## config.mk

```make
export PLATFORM = ihp-sg13g2
export DESIGN_NAME = fetch_controller_flat
export DESIGN_NICKNAME = d
export VERILOG_FILES = /design/src/rtl/fetch_controller_pkg.sv /design/src/rtl/fetch_controller_if.sv /design/src/rtl/fetch_controller.sv /design/src/flat_wrapper.sv
export SDC_FILE = /design/constraint.sdc
export NUM_CORES = 1
export LEC_CHECK = 0
export BUFFER_PORTS_ARGS = -buffer_cell sg13g2_buf_2
export CAP_MARGIN = 0
export CORE_MARGIN = 18
export CORE_UTILIZATION = 58
export CTS_CLUSTER_SIZE = 4
export DETAILED_ROUTE_END_ITERATION = 8
export GPL_ROUTABILITY_DRIVEN = 0
export PLACE_DENSITY = 0.95
export RECOVER_POWER = 100
export REMOVE_ABC_BUFFERS = 1
export SLEW_MARGIN = 20
export SYNTH_ARGS = -nofsm -noshare
export SYNTH_HDL_FRONTEND = slang
export SYNTH_SLANG_ARGS = --single-unit
```

## constraint.sdc

```tcl
create_clock -name clk_i -period 2.13 [get_ports clk_i]
set_input_delay 0.3195 -clock clk_i [delete_from_list [all_inputs] [get_ports clk_i]]
set_output_delay 0.3195 -clock clk_i [all_outputs]
set_load 0.005 [all_outputs]
```

## src/rtl/fetch_controller_pkg.sv

```systemverilog
// -----------------------------------------------------------------------------
// fetch_controller_pkg
// Shared widths and state encoding for the instruction fetch controller.
//   ADDR_WIDTH    : instruction address width in bits
//   DATA_WIDTH    : instruction word width in bits
//   fetch_state_e : fetch FSM encoding (idle / request outstanding)
// -----------------------------------------------------------------------------
package fetch_controller_pkg;

    localparam int ADDR_WIDTH = 32;
    localparam int DATA_WIDTH = 32;

    typedef enum logic [0:0] {
        FETCH_IDLE = 1'b0,
        FETCH_REQ  = 1'b1
    } fetch_state_e;

endpackage

```

## src/rtl/fetch_controller_if.sv

```systemverilog
// -----------------------------------------------------------------------------
// fetch_controller_if
// Instruction-memory request/acknowledge bus.
//   req   : fetch request, held until ack
//   addr  : fetch address, stable while req is high
//   ack   : memory acknowledge, rdata valid in the same cycle
//   rdata : fetched instruction word
// Modports: master (fetch controller side), slave (memory side).
// -----------------------------------------------------------------------------
interface fetch_controller_if;
    import fetch_controller_pkg::*;

    logic                  req;
    logic [ADDR_WIDTH-1:0] addr;
    logic                  ack;
    logic [DATA_WIDTH-1:0] rdata;

    modport master (
        output req,
        output addr,
        input  ack,
        input  rdata
    );

    modport slave (
        input  req,
        input  addr,
        output ack,
        output rdata
    );

endinterface

```

## src/rtl/fetch_controller.sv

```systemverilog
// -----------------------------------------------------------------------------
// fetch_controller
// Owns the program counter, issues one outstanding instruction-memory fetch at
// a time and holds the returned word in a one-entry buffer toward decode.
// Redirects from execute reload the PC and squash any in-flight fetch.
// Ports:
//   clk_i          : clock
//   arst_ni        : asynchronous reset, active low
//   imem           : instruction-memory bus (master modport)
//   redirect_i     : one-cycle redirect pulse
//   redirect_pc_i  : redirect target, sampled with redirect_i
//   instr_valid_o  : buffer holds a valid instruction
//   instr_ready_i  : decode accepts the buffered instruction
//   instr_o        : buffered instruction
//   pc_o           : address the buffered instruction came from
// -----------------------------------------------------------------------------
module fetch_controller
    import fetch_controller_pkg::*;
#(
    parameter logic [ADDR_WIDTH-1:0] RESET_PC = '0,
    parameter logic [ADDR_WIDTH-1:0] PC_INC   = ADDR_WIDTH'(DATA_WIDTH / 8)
) (
    input  logic                  clk_i,
    input  logic                  arst_ni,
    fetch_controller_if.master    imem,
    input  logic                  redirect_i,
    input  logic [ADDR_WIDTH-1:0] redirect_pc_i,
    output logic                  instr_valid_o,
    input  logic                  instr_ready_i,
    output logic [DATA_WIDTH-1:0] instr_o,
    output logic [ADDR_WIDTH-1:0] pc_o
);

    localparam logic [0:0] ST_IDLE = FETCH_IDLE;
    localparam logic [0:0] ST_REQ  = FETCH_REQ;

    logic [0:0]            state_q,  state_d;
    logic                  squash_q, squash_d;
    logic [ADDR_WIDTH-1:0] pc_q,     pc_d;
    logic [ADDR_WIDTH-1:0] addr_q,   addr_d;
    logic                  valid_q,  valid_d;
    logic [DATA_WIDTH-1:0] instr_q,  instr_d;
    logic [ADDR_WIDTH-1:0] pco_q,    pco_d;

    logic buf_free;
    logic in_req;
    logic ack_fire;
    logic capture;

    always_comb begin
        buf_free = !valid_q || instr_ready_i;
        in_req   = (state_q == ST_REQ);
        ack_fire = in_req && imem.ack;
        // Squashed or redirect-coincident acks close the handshake but drop data.
        capture  = ack_fire && !squash_q && !redirect_i;

        state_d  = state_q;
        squash_d = squash_q;
        pc_d     = pc_q;
        addr_d   = addr_q;
        valid_d  = valid_q;
        instr_d  = instr_q;
        pco_d    = pco_q;

        if (!in_req) begin
            // A redirect empties the buffer, so it also frees it for the next fetch.
            if (buf_free || redirect_i) begin
                state_d = ST_REQ;
            end
        end else if (ack_fire) begin
            if (capture && !instr_ready_i) begin
                state_d = ST_IDLE;
            end
        end

        // An unacked request cannot be withdrawn, so remember to drop its data.
        if (redirect_i && in_req && !imem.ack) begin
            squash_d = 1'b1;
        end else if (ack_fire) begin
            squash_d = 1'b0;
        end

        if (redirect_i) begin
            pc_d = redirect_pc_i;
        end else if (capture) begin
            pc_d = pc_q + PC_INC;
        end

        // Address is frozen while a handshake is open; otherwise it follows the PC.
        if (!(in_req && !imem.ack)) begin
            addr_d = pc_d;
        end

        if (redirect_i) begin
            valid_d = 1'b0;
        end else if (capture) begin
            valid_d = 1'b1;
            instr_d = imem.rdata;
            pco_d   = pc_q;
        end else if (valid_q && instr_ready_i) begin
            valid_d = 1'b0;
        end
    end

    always_ff @(posedge clk_i or negedge arst_ni) begin
        if (!arst_ni) begin
            state_q  <= ST_IDLE;
            squash_q <= 1'b0;
            pc_q     <= RESET_PC;
            addr_q   <= RESET_PC;
            valid_q  <= 1'b0;
            instr_q  <= '0;
            pco_q    <= '0;
        end else begin
            state_q  <= state_d;
            squash_q <= squash_d;
            pc_q     <= pc_d;
            addr_q   <= addr_d;
            valid_q  <= valid_d;
            instr_q  <= instr_d;
            pco_q    <= pco_d;
        end
    end

    assign imem.req      = in_req;
    assign imem.addr     = addr_q;
    assign instr_valid_o = valid_q;
    assign instr_o       = instr_q;
    assign pc_o          = pco_q;

endmodule

```

## src/flat_wrapper.sv

```systemverilog
// flat-port wrapper written by rule: the top's interface ports become plain ports
module fetch_controller_flat import fetch_controller_pkg::*;
#(
    parameter logic [ADDR_WIDTH-1:0] RESET_PC = '0,
    parameter logic [ADDR_WIDTH-1:0] PC_INC   = ADDR_WIDTH'(DATA_WIDTH / 8)
)
  (clk_i, arst_ni, redirect_i, redirect_pc_i, instr_valid_o, instr_ready_i, instr_o, pc_o, imem_req, imem_addr, imem_ack, imem_rdata);
  fetch_controller_if imem_i ();
  input  logic clk_i;
  input  logic arst_ni;
  input  logic redirect_i;
  input  logic [ADDR_WIDTH-1:0] redirect_pc_i;
  output logic instr_valid_o;
  input  logic instr_ready_i;
  output logic [DATA_WIDTH-1:0] instr_o;
  output logic [ADDR_WIDTH-1:0] pc_o;
  output wire logic [$bits(imem_i.req)-1:0] imem_req;
  output wire logic [$bits(imem_i.addr)-1:0] imem_addr;
  input wire logic [$bits(imem_i.ack)-1:0] imem_ack;
  input wire logic [$bits(imem_i.rdata)-1:0] imem_rdata;
  assign imem_req = imem_i.req;
  assign imem_addr = imem_i.addr;
  assign imem_i.ack = imem_ack;
  assign imem_i.rdata = imem_rdata;
  fetch_controller #(.RESET_PC(RESET_PC), .PC_INC(PC_INC)) u_core (.clk_i(clk_i), .arst_ni(arst_ni), .imem(imem_i), .redirect_i(redirect_i), .redirect_pc_i(redirect_pc_i), .instr_valid_o(instr_valid_o), .instr_ready_i(instr_ready_i), .instr_o(instr_o), .pc_o(pc_o));
endmodule
```

==> After elaboration in Yosys (flattened, before gate mapping) <==
Cells that the tools add are included.
{ "word_totals": {"register_bits": 131, "output_inout_bits": 98, "wordCells": 38} }
{ "op_classes": {"add_sub_neg": 1, "muxes": 11, "bitwise_logic": 1, "reduce_logical": 18} }
{ "op_table": {"columns": ["cell", "n"], "rows": [
  ["32-bit 2-to-1 mux", 2],
  ["32-bit by 3-bit adder with 32-bit output, second input constant", 1],
  ["1-bit 2-to-1 mux", 9],
  ["1-bit logical AND", 8],
  ["1-bit zero test", 5],
  ["3-bit nonzero test", 1],
  ["1-bit logical OR", 2],
  ["2-bit AND reduction", 1],
  ["2-bit nonzero test", 1],
  ["1-bit inverter", 1]
]} }

==> Depth between registers and ports, before layout <==
Gate-level depths: netlist (run 1).
{ "depth": {"ltp_word": 7, "depth_mapped": 8, "mapped_depth_nobuf": 5} }

==> Worst setup path before layout (run 1) <==
OpenSTA, ideal clock, no wires.
{ "synth_timing": {"path_type": "input to register", "startpoint": "input redirect_i", "endpoint": "register u_core.pc_q[15]", "setup_ps": 119, "arrival_time_ps": 1220, "slack_ps": 791, "path_stages": 7, "cell_sequence": "buf_4 -> nand3b_1 -> buf_4 -> nor3_2 -> nand4_1 -> mux2_1 -> a21o_1"} }
{ "synth_between": {"elab_chain_cells": 4} }
{ "synth_lines": {"columns": ["item", "line_no", "source"], "rows": [
  ["from (decl)", "flat_wrapper.sv:11", "input logic redirect_i;"],
  ["1-bit zero test", "fetch_controller.sv:55", "capture = ack_fire && !squash_q && !redirect_i;"],
  ["1-bit logical AND", "fetch_controller.sv:55", null],
  ["32-bit 2-to-1 mux", "fetch_controller.sv:85", "end else if (capture) begin"],
  ["32-bit 2-to-1 mux (*)", "fetch_controller.sv:83", "if (redirect_i) begin"],
  ["named net u_core.pc_d[15]", "fetch_controller.sv:39", "logic [ADDR_WIDTH-1:0] pc_q, pc_d;"],
  ["to (signal assigned)", "fetch_controller.sv:117", "pc_q <= pc_d;"],
  ["to (decl)", "fetch_controller.sv:39", null]
]} }
Mark *: on every way through the listed nets, which the timed path passes. The rest lies on a longest branch.
A chain may end at the register's enable or synchronous reset.

==> Worst setup path after layout (run 1) <==
{ "layout_timing": {"startpoint": "register u_core.state_q, in the netlist u_core.imem.req", "endpoint": "register u_core.pc_q[15]"} }
{ "layout_between": {"elab_chain_cells": 5} }
{ "layout_lines": {"columns": ["item", "line_no", "source"], "rows": [
  ["from (decl)", "fetch_controller.sv:37", "logic [0:0] state_q, state_d;"],
  ["from (signal assigned)", "fetch_controller.sv:115", "state_q <= state_d;"],
  ["1-bit logical AND", "fetch_controller.sv:53", "ack_fire = in_req && imem.ack;"],
  ["1-bit logical AND (2 in a row)", "fetch_controller.sv:55", null],
  ["32-bit 2-to-1 mux", "fetch_controller.sv:85", null],
  ["32-bit 2-to-1 mux", "fetch_controller.sv:83", null],
  ["named net u_core.pc_d[15]", "fetch_controller.sv:39", null]
]} }
The timed path passes the listed nets, and every way through them passes these cells.

==> impl_metrics.py, run 1 <==
metrics = {
    "pwr": {
        "power_frac_comb_pct": 11.4,
        "power_switching_w": 0.00123,
        "finalPower_w": 0.00658,
        "ir_worst_vdd_uv": 6660,
        "p_per_area_nw_per_um2": 504,
        "seqPwrFrac_pct": 61.0,
        "clockPowerShare_pct": 27.6,
        "p_sw_share_pct": 18.7,
        "p_int_w": 0.00535,
        "p_leak_nw": 402,
    },
    "layout": {
        "n_fill_cell": 765,
        "drive_gt1_share_pct": 15.4,
        "final_net_count": 821,
        "design_area_um2": 13100,
        "diodes": 0,
        "multi_input_area_um2": 3890,
        "syn_to_final_growth_pct": 20.8,
        "utilization_pct": 72.7,
        "seq_area_um2": 6420,
    },
    "timing": {
        "tightest_slew_ps": 569,
        "fmax_mhz": 554,
        "skew_ps": 13.6,
        "rsz0062_at_grt": "no",
        "finalCriticalPeriod_ps": 1800,
        "setup_slack_ps": 326,
        "fanout_violations": 1,
        "finalHoldViolations": 0,
        "slew_headroom_pct": 77.3,
        "slew_viol_final": 0,
        "holdWs_ps": 68.3,
        "setup-violations-final": 0,
        "fin_crit_sh_pct": 84.7,
    },
    "clock_network": {
        "cts_made_buffers": 49,
        "htree_levels": 5,
        "cts.repair.resized": 0,
        "cts_sinks": 131,
        "worstSkewPairLatency_ps": 420,
        "clk_pin_slew_ps": 40,
        "cts_setup_buffers": 0,
        "cts_hold_buf": 0,
        "clock_path_buffers": 3,
        "clock-root-buffer": "buf_4",
        "tritoncts": "built",
    },
    "logic_synthesis": {
        "netlist.area_leader.share_pct": 59.3,
        "ys_seq_area_share_pct": 59.3,
        "synthTopCellsByArea": "dfrbpq_1 59%, mux2_1 14%, nand2_1 2.8%",
        "synth_cell_types": 30,
        "synth-main-ff-cell": "dfrbpq_1",
        "ys_top_cells_by_count": "131 x dfrbpq_1, 83 x mux2_1, 41 x nand2_1",
        "yosysTopAreaCell": "dfrbpq_1",
        "avgSynthCellArea_um2": 20.9,
        "synth.cell_area_um2": 10800,
        "ys_warn_count": 1,
        "synth.most_common_cell": "dfrbpq_1",
        "synthCells": 518,
        "ys_ff_latch": 131,
    },
    "route": {
        "drt-total-wl_um": 23600,
        "avgRoutedWirePerCell_um": 31.4,
        "drtIter0Drc": 327,
        "vias": 4870,
        "ant_nets": 0,
        "drc_errors": 0,
        "drt_first_pass_iters": 4,
        "vias_per_cell": 6.47,
    },
    "floorplanning": {
        "num_rows": 35,
        "fp.dieH_um": 173,
        "die_w_um": 173,
        "initial_utilization_pct": 60.2,
        "core_um2": 18000,
        "io_pins": 167,
        "nWellTaps": 0,
        "die_area_um2": 29800,
    },
    "placed_design": {
        "dpl-instance-area_um2": 12400,
        "hpwl_um": 18200,
        "port_buffers": 166,
        "pre_cts_ws_ps": 411,
    },
    "run": {
        "drv_cap": 0,
    },
    "critical_path": {
        "regToRegSetupSlack_ps": 330,
        "cp-start-kind": "flop",
        "worstPathMaxFanout": 8,
        "critPathKind": "flop to flop",
        "end_kind": "flop",
        "critical_path_arrival_ps": 2100,
        "worstPathRequired_ps": 2430,
    },
    "global_route": {
        "grt_max_degree": 17,
        "antenna_found_initial": 0,
        "grt_pass1_wl_um": 36000,
        "grt_use_total_pct": 10.6,
        "grt_pass1_vias": 4994,
        "grt_overflow": 0,
    },
    "outcome": {
        "outcome": "complete, but fails checks",
        "violations": "max-fanout violations",
    },
    "hold_path": {
        "hp-class": "input pin to flop",
    },
}
==> per-stage QoR <==
| step | setup TNS (ps) | cells |
|---|---|---|
| 4_1_cts | 0 | 753 |
| 6_report | 0 | 753 |
| 3_5_place_dp | 0 | 701 |
| 5_1_grt | 0 | 753 |
| 3_3_place_gp | 0 | 701 |
| 2_1_floorplan | -126800 | 476 |
==> power by group through the flow <==
stage	clock [W]	sequential (W)	combinational [W]
after floorplan	0	0.00401	0.000372
after global placement	0	0.00403	0.000798
after detailed placement	0	0.00405	0.000823
after CTS	0.00182	0.00402	0.000838
after global routing	0.00195	0.00405	0.000826
final	0.00182	0.00402	0.000748
==> metal layers <==
metal	vias to the layer above	routed length [µm]	global-route usage [%]
Metal3	155	11000	16.9
Metal5	-	16	0
Metal1	2409	-	-
Metal2	2303	11800	26.5
Metal4	3	818	0.260
==> cells by family (layout without fill, tap and decap cells) <==
group | count (synthesis) | count (layout) | share of synthesized area (%)
AND/OR/NAND/NOR | 176 | 176 | 15.4
flip-flops | 131 | 131 | 59.3
multiplexers | 83 | 83 | 13.9
buffers and inverters | 64 | 299 | 4.45
AO/OA/AOI/OAI | 49 | 49 | 4.90
XOR/XNOR | 15 | 15 | 2.01
==> worst paths after layout <==
kind                            cells past startpoint                    to                  from
worst max-delay path                                5       u_core.pc_q[15]       u_core.imem.req
worst min-delay path                                2       u_core.squash_q              imem_ack
worst max register to register                      5       u_core.pc_q[15]       u_core.imem.req
worst min register to register                      2  u_core.imem.addr[20]  u_core.imem.addr[20]
max in group asynchronous                           3       u_core.pc_q[16]               arst_ni
min in group asynchronous                           2     u_core.instr_o[3]               arst_ni
==> critical path: stages (launching register included) <==
cell      delay [ps]
dfrbpq_1         250
nand3b_1         320
nor3_1           510
nand4_1          300
mux2_1           180
a21o_1           110
==> cell usage in the layout (no fill, tap or decap), types with 8 or more instances in the layout <==
master and instances:
a21oi_1 10, a221oi_1 11, and2_1 9, and4_1 9, buf_1 158, buf_2 66, buf_4 34, buf_8 16
dfrbpq_1 131, inv_1 25, mux2_1 83, nand2_1 41, nand3_1 29, nand4_1 23, nor2_1 22, nor2b_1 8
nor4_1 9, o21ai_1 21, xor2_1 8
==> flip-flops by register name, summed over array words and instances (netlist names) <==
signal                flops
u_core.imem.req           1
u_core.imem.addr         32
u_core.instr_o           32
u_core.pc_o              32
u_core.instr_valid_o      1
u_core.squash_q           1
u_core.pc_q              32
==> area by class of cell <==
type                            count  share of cell area, %
Sequential cell                   131                   49.1
Clock inverter                      3                  0.125
Timing Repair Buffer              225                   13.5
Multi-Input combinational cell    323                   29.8
Clock buffer                       49                   6.56
Inverter                           22                  0.917
Note: power is estimated with default switching activity, not from simulation.
==> run 2, diff against run 1 <==
ABC_AREA = 1   (was default)
CORE_UTILIZATION = 48   (was 58)
PLACE_DENSITY = 0.88   (was 0.95)
clock period = 1.5 ns   (was 2.13 ns; I/O delays follow)
==> run 2 against run 1 <==
Net effect: the flow still finishes with violations (max-fanout violations); non-clock buffer count rose by 21; sequential power rose by 40%; clock power rose by 140%; routed wire length fell by 8.8%; first-iteration DRC count fell by 48%; global-route usage fell by 1.9 points; critical endpoint is now u_core.instr_o[9]; largest cell class unchanged; largest power group unchanged.
==> impl_metrics.py, run 2 <==
metrics = {
    "layout": {
        "syn_to_final_growth_pct": 31.9,
        "diodes": 0,
        "final_common_cell": "buf_1",
        "drive_gt1_share_pct": 18.2,
        "n_fill_cell": 1042,
        "final_net_count": 882,
        "final_cell_mix": "175 x buf_1, 125 x dfrbpq_1, 100 x nand2_1",
        "utilization_pct": 64.9,
    },
    "placed_design": {
        "pre_cts_ws_ps": 19.2,
        "port_buffers": 166,
        "hpwl_um": 17000,
    },
    "critical_path": {
        "r2r-end": "u_core.instr_o[9]",
        "critical_path_arrival_ps": 1670,
        "crit_slowest_cell": "buf_1",
        "critPathKind": "flop to flop",
        "reg2regPathDepth": 8,
        "crit_path_max_incr_delay_ps": 210,
        "critPathCapture": "u_core.instr_o[9]",
        "end_kind": "flop",
        "cp-start-kind": "flop",
        "regToRegSetupSlack_ps": 70,
        "crit_chain": "inv_4, nor2b_2, nand2_1, buf_1, buf_2, buf_1, buf_1, mux2_1",
        "critPathMostFrequentCell": "buf_1",
        "critPathLaunch": "u_core.squash_q",
        "worstPathMaxFanout": 8,
        "r2r-start": "u_core.squash_q",
        "worstPathRequired_ps": 1740,
    },
    "logic_synthesis": {
        "synthCells": 539,
        "synthTopCellsByArea": "dfrbpq_1 62%, mux2_1 10%, nand2_1 7.1%",
        "ys_warn_count": 1,
        "ys_seq_area_share_pct": 62.3,
        "avgSynthCellArea_um2": 19.1,
        "synth-main-ff-cell": "dfrbpq_1",
        "ys_top_cells_by_count": "131 x dfrbpq_1, 101 x nand2_1, 61 x inv_1",
        "synth.cell_area_um2": 10300,
        "netlist.area_leader.share_pct": 62.3,
        "synth.most_common_cell": "dfrbpq_1",
        "yosysTopAreaCell": "dfrbpq_1",
        "synth_cell_types": 27,
        "ys_ff_latch": 131,
    },
    "route": {
        "drtIter0Drc": 170,
        "wl_metal2_um": 10800,
        "avgRoutedWirePerCell_um": 26.5,
        "drt_first_pass_iters": 4,
        "metal3_length_um": 10300,
        "drt-total-wl_um": 21600,
        "drc_errors": 0,
        "ant_nets": 0,
        "vias": 4534,
        "dr_wl_metal4_um": 498,
        "vias_per_cell": 5.57,
    },
    "clock_network": {
        "cts_sinks": 131,
        "clk_pin_slew_ps": 20,
        "clock-root-buffer": "buf_8",
        "htree_levels": 5,
        "cts_made_buffers": 49,
        "clock_path_buffers": 3,
        "tritoncts": "built",
        "worstSkewPairLatency_ps": 370,
    },
    "run": {
        "drv_cap": 0,
    },
    "timing": {
        "tightest_slew_ps": 254,
        "skew_ps": 17.4,
        "finalHoldViolations": 0,
        "fin_crit_sh_pct": 95.2,
        "rsz0062_at_grt": "yes",
        "setup_slack_ps": 71.9,
        "fanout_violations": 1,
        "finalCriticalPeriod_ps": 1430,
        "slew_headroom_pct": 89.9,
        "fmax_mhz": 700,
        "slew_viol_final": 0,
        "setup-violations-final": 0,
    },
    "floorplanning": {
        "die_area_um2": 33300,
        "initial_utilization_pct": 49.2,
        "io_pins": 167,
        "num_rows": 38,
        "core_um2": 21000,
        "die_w_um": 183,
        "nWellTaps": 0,
        "fp.dieH_um": 183,
    },
    "hold_path": {
        "hp-class": "input pin to flop",
    },
    "global_route": {
        "grt_max_degree": 17,
        "grt_overflow": 0,
        "grt_pass1_wl_um": 33200,
        "grt_use_total_pct": 8.71,
        "antenna_found_initial": 0,
        "grt_pass1_vias": 4810,
    },
    "outcome": {
        "violations": "max-fanout violations",
        "outcome": "complete, but fails checks",
    },
    "pwr": {
        "p_leak_nw": 562,
        "finalPower_w": 0.0110,
        "ir_worst_vdd_uv": 20600,
        "p_per_area_nw_per_um2": 808,
    },
}
## run 2: changes by cell type after synthesis, sizes merged, moves of 8 or more
| cell | delta |
|---|---|
| o21ai | +27 |
| inv | +41 |
| xor2 | -8 |
| buf | -19 |
| mux2 | -26 |
| a221oi | -11 |
| and4 | -9 |
| nor4 | -8 |
| nand4 | -14 |
| nand2 | +68 |
## run 2: worst min path at each step
stage                          startpoint                  to  slack [ps]  cells past startpoint
after detailed placement  u_core.pc_o[11]     u_core.pc_o[11]         280                      2
final                      imem_rdata[20]  u_core.instr_o[20]          50                      2
after CTS                        imem_ack     u_core.squash_q          30                      2
after floorplan            u_core.pc_o[0]      u_core.pc_o[0]         280                      2
after global routing        imem_rdata[7]   u_core.instr_o[7]           3                      2
after global placement    u_core.pc_o[13]     u_core.pc_o[13]         280                      2
## run 2: logic make-up (layout without fill, tap and decap cells)
family	count (synthesis)	count (layout)	share of synthesized area (%)
AOI/OAI and AO/OA	64	64	5.79
DFF	131	131	62.3
muxes	57	57	10.0
and+or+nand+nor	195	195	15.7
buffers and inverters	86	361	5.28
xor gates and xnor gates	6	6	0.845
## run 2: critical path: cells and delay by family (launching register included)
family,cells,cell delay [ps]
flip-flops,1,190
buffers and inverters,5,780
AND/OR/NAND/NOR,2,150
multiplexers,1,200
## run 2: where the power goes
group	internal [W]	switching, W	total (W)
clock	0.00316	0.00124	0.00440
sequential	0.00542	0.000194	0.00561
combinational	0.000487	0.000494	0.000981
## run 2: cell type report
| type | instances | area, µm² | area share [%] |
|---|---|---|---|
| inverters | 63 | 352 | 2.59 |
| flip-flops and latches | 131 | 6430 | 47.3 |
| clock inverters | 3 | 16.3 | 0.120 |
| multi-input cells | 322 | 3360 | 24.7 |
| clock buffers | 49 | 1500 | 11.1 |
| repair buffers | 246 | 1930 | 14.2 |
## run 2: layer usage
metal   share of wire (%)  up-vias  GRT usage (%)
Metal1                  -     2424              -
Metal2                 50     2023           20.4
Metal3                 48       87           14.9
Metal4                2.3        0         0.0540
Metal5                  0        -              0
## run 2: repair_timing
action | CTS | global route
gates resized for setup | 0 | 14
hold buffers | 0 | 0
setup endpoints to repair | 0 | 22
setup buffers | 0 | 13
## run 2: metrics by stage
| step | setup TNS, ps | instance area (µm²) | instances | hold WS [ps] |
|---|---|---|---|---|
| CTS | 0 | 13700 | 801 | 33.4 |
| finish | 0 | 13600 | 814 | 52.3 |
| global placement | 0 | 12100 | 749 | 277 |
| detailed placement | 0 | 12100 | 749 | 280 |
| floorplan | -58470 | 10100 | 516 | 276 |
| global route | -223 | 13600 | 814 | 2.66 |
==> run 3, diff against run 2 <==
RECOVER_POWER = default   (was 100)
==> run 3 against run 2 <==
Net effect: the run still ends with max-fanout violations unresolved; utilization increased by 1.0 points; via count grew 0.20%; fmax increased by 0.46%; register-to-register slack hardly changed; worst setup slack improved by 6.5 ps; clock skew is 1.3 ps lower; sequential share of layout area is 0.73 points lower; combinational power is 10% higher; critical path depth is 4 higher; count of clock-buffer cells in the layout unchanged; worst hold slack hardly changed; critical endpoint is now u_core.imem.addr[28].
==> impl_metrics.py, run 3 (same netlist as run 2, synthesis figures left out) <==
metrics = {
    "outcome": {
        "outcome": "complete, but fails checks",
        "violations": "max-fanout violations",
    },
    "timing": {
        "slew_headroom_pct": 89.4,
        "fin_tns_setup_ps": 0,
        "skew_ps": 16.0,
        "setup-violations-final": 0,
        "slew_viol_final": 0,
        "rsz0062_at_grt": "yes",
        "fanout_violations": 1,
        "fin_crit_sh_pct": 94.8,
        "finalCriticalPeriod_ps": 1420,
        "tightest_slew_ps": 265,
        "finalHoldViolations": 0,
        "fmax_mhz": 703,
    },
    "hold_path": {
        "hp-class": "input pin to flop",
        "hp-start": "imem_rdata[20]",
        "worstHoldPathCells": 2,
        "holdPathEnd": "u_core.instr_o[20]",
    },
    "pwr": {
        "finalPower_w": 0.0111,
        "seqPwrFrac_pct": 50.6,
        "clockPowerShare_pct": 39.6,
        "ir_worst_vdd_uv": 20600,
        "p_sw_share_pct": 17.5,
        "p_leak_nw": 562,
        "power_switching_w": 0.00194,
        "power_frac_comb_pct": 9.8,
        "p_int_w": 0.00916,
        "p_per_area_nw_per_um2": 804,
    },
    "critical_path": {
        "regToRegSetupSlack_ps": 80,
        "worstPathRequired_ps": 1740,
        "crit_path_max_incr_delay_ps": 230,
        "cp-start-kind": "flop",
        "critPathMostFrequentCell": "nand3_1",
        "crit_buf_inv": 3,
        "r2r-end": "u_core.imem.addr[28]",
        "critical_path_arrival_ps": 1660,
        "end_kind": "flop",
        "crit_family": "simple AND/OR/NAND/NOR gates",
        "critPathKind": "flop to flop",
        "worstPathMaxFanout": 6,
        "r2r-start": "u_core.pc_q[6]",
        "crit_slowest_cell": "nor4_2",
        "crit_chain": "nand2_2, inv_2, nand3b_1, inv_1, nand3_1, buf_4, nor4_2, nand3_1, nand2_1, nand3_1, nand3_1, nand2_1",
        "reg2regPathDepth": 12,
    },
    "route": {
        "ant_nets": 0,
        "drt-total-wl_um": 21700,
        "avgRoutedWirePerCell_um": 26.7,
        "drtIter0Drc": 174,
        "vias": 4543,
        "vias_per_cell": 5.58,
        "drt_first_pass_iters": 4,
        "drc_errors": 0,
    },
    "clock_network": {
        "clock-root-buffer": "buf_8",
        "worstSkewPairLatency_ps": 360,
        "cts_hold_buf": 0,
        "tritoncts": "built",
        "clk_pin_slew_ps": 20,
        "cts_made_buffers": 49,
        "cts_sinks": 131,
        "htree_levels": 5,
        "clock_path_buffers": 3,
    },
    "floorplanning": {
        "nWellTaps": 0,
        "fp.dieH_um": 183,
        "die_area_um2": 33300,
        "initial_utilization_pct": 49.2,
        "io_pins": 167,
        "core_um2": 21000,
        "num_rows": 38,
        "die_w_um": 183,
    },
    "layout": {
        "syn_to_final_growth_pct": 34.0,
        "final_cell_mix": "173 x buf_2, 125 x dfrbpq_1, 99 x nand2_1",
        "final_common_cell": "buf_2",
        "final_net_count": 882,
        "instances_no_fill": 814,
        "seq_area_um2": 6430,
        "diodes": 0,
        "n_fill_cell": 995,
        "drive_gt1_share_pct": 31.4,
        "multi_input_area_um2": 3370,
        "design_area_um2": 13800,
    },
    "placed_design": {
        "dp.cells": 749,
        "port_buffers": 166,
        "dpl-instance-area_um2": 12100,
        "hpwl_um": 17000,
    },
    "global_route": {
        "grt_overflow": 0,
        "antenna_found_initial": 0,
        "grt_max_degree": 17,
        "grt_pass1_vias": 4810,
        "grt_use_total_pct": 8.71,
        "grt_pass1_wl_um": 33200,
    },
    "run": {
        "drv_cap": 0,
    },
}
-- run 3: worst max-delay path by stage --
| stage | start | endpoint | slack, ps | depth (start not counted) |
|---|---|---|---|---|
| after floorplan | redirect_i | u_core.imem.addr[15] | -1240 | 11 |
| after global placement | redirect_i | u_core.instr_o[22] | 50 | 8 |
| after detailed placement | redirect_i | u_core.instr_o[31] | 20 | 7 |
| after CTS | u_core.pc_q[14] | u_core.imem.addr[29] | 40 | 12 |
| after global routing | u_core.pc_q[15] | u_core.imem.addr[29] | -50 | 13 |
| final | u_core.pc_q[6] | u_core.imem.addr[28] | 80 | 12 |
-- run 3: layout make-up --
class | count | share of cell area, %
Sequential cell | 131 | 46.6
Multi-Input combinational cell | 322 | 24.4
Timing Repair Buffer | 246 | 15.5
Clock buffer | 49 | 10.9
Inverter | 63 | 2.56
Clock inverter | 3 | 0.118
-- run 3: what timing repair did --
action,4_1_cts,5_1_grt
setup buffers,0,13
hold endpoints to repair,0,0
gates resized for setup,0,14
endpoints found under the setup margin,0,22
-- run 3: worst register-to-register path: stages, from the launching register on --
cell and delay, ps:
dfrbpq_2 180, nand2_2 80, inv_2 40, nand3b_1 120, inv_1 70, nand3_1 80, buf_4 100, nor4_2 230
nand3_1 130, nand2_1 50, nand3_1 100, nand3_1 60, nand2_1 50
-- run 3: per-layer routing --
layer,global-route usage [%],wire (µm)
Metal2,20.4,10800
Metal3,14.9,10300
Metal4,0.0540,566
Metal5,0,7
-- run 3: through the flow --
stage | hold slack [ps] | util (%) | setup slack, ps
floorplan | 276 | - | -1240
global placement | 277 | 58.0 | 53.3
detailed placement | 280 | 58.0 | 19.2
CTS | 33.4 | 65.2 | 38.5
global route | 2.66 | 65.9 | -48.2
finish | 52.7 | 65.9 | 78.4
-- run 3: power groups by stage --
stage	combinational, W	clock (W)	sequential, W
after CTS	0.00110	0.00444	0.00562
after floorplan	0.000435	0	0.00562
after global placement	0.00107	0	0.00563
after global routing	0.00120	0.00462	0.00567
after detailed placement	0.00109	0	0.00565
final	0.00108	0.00440	0.00562
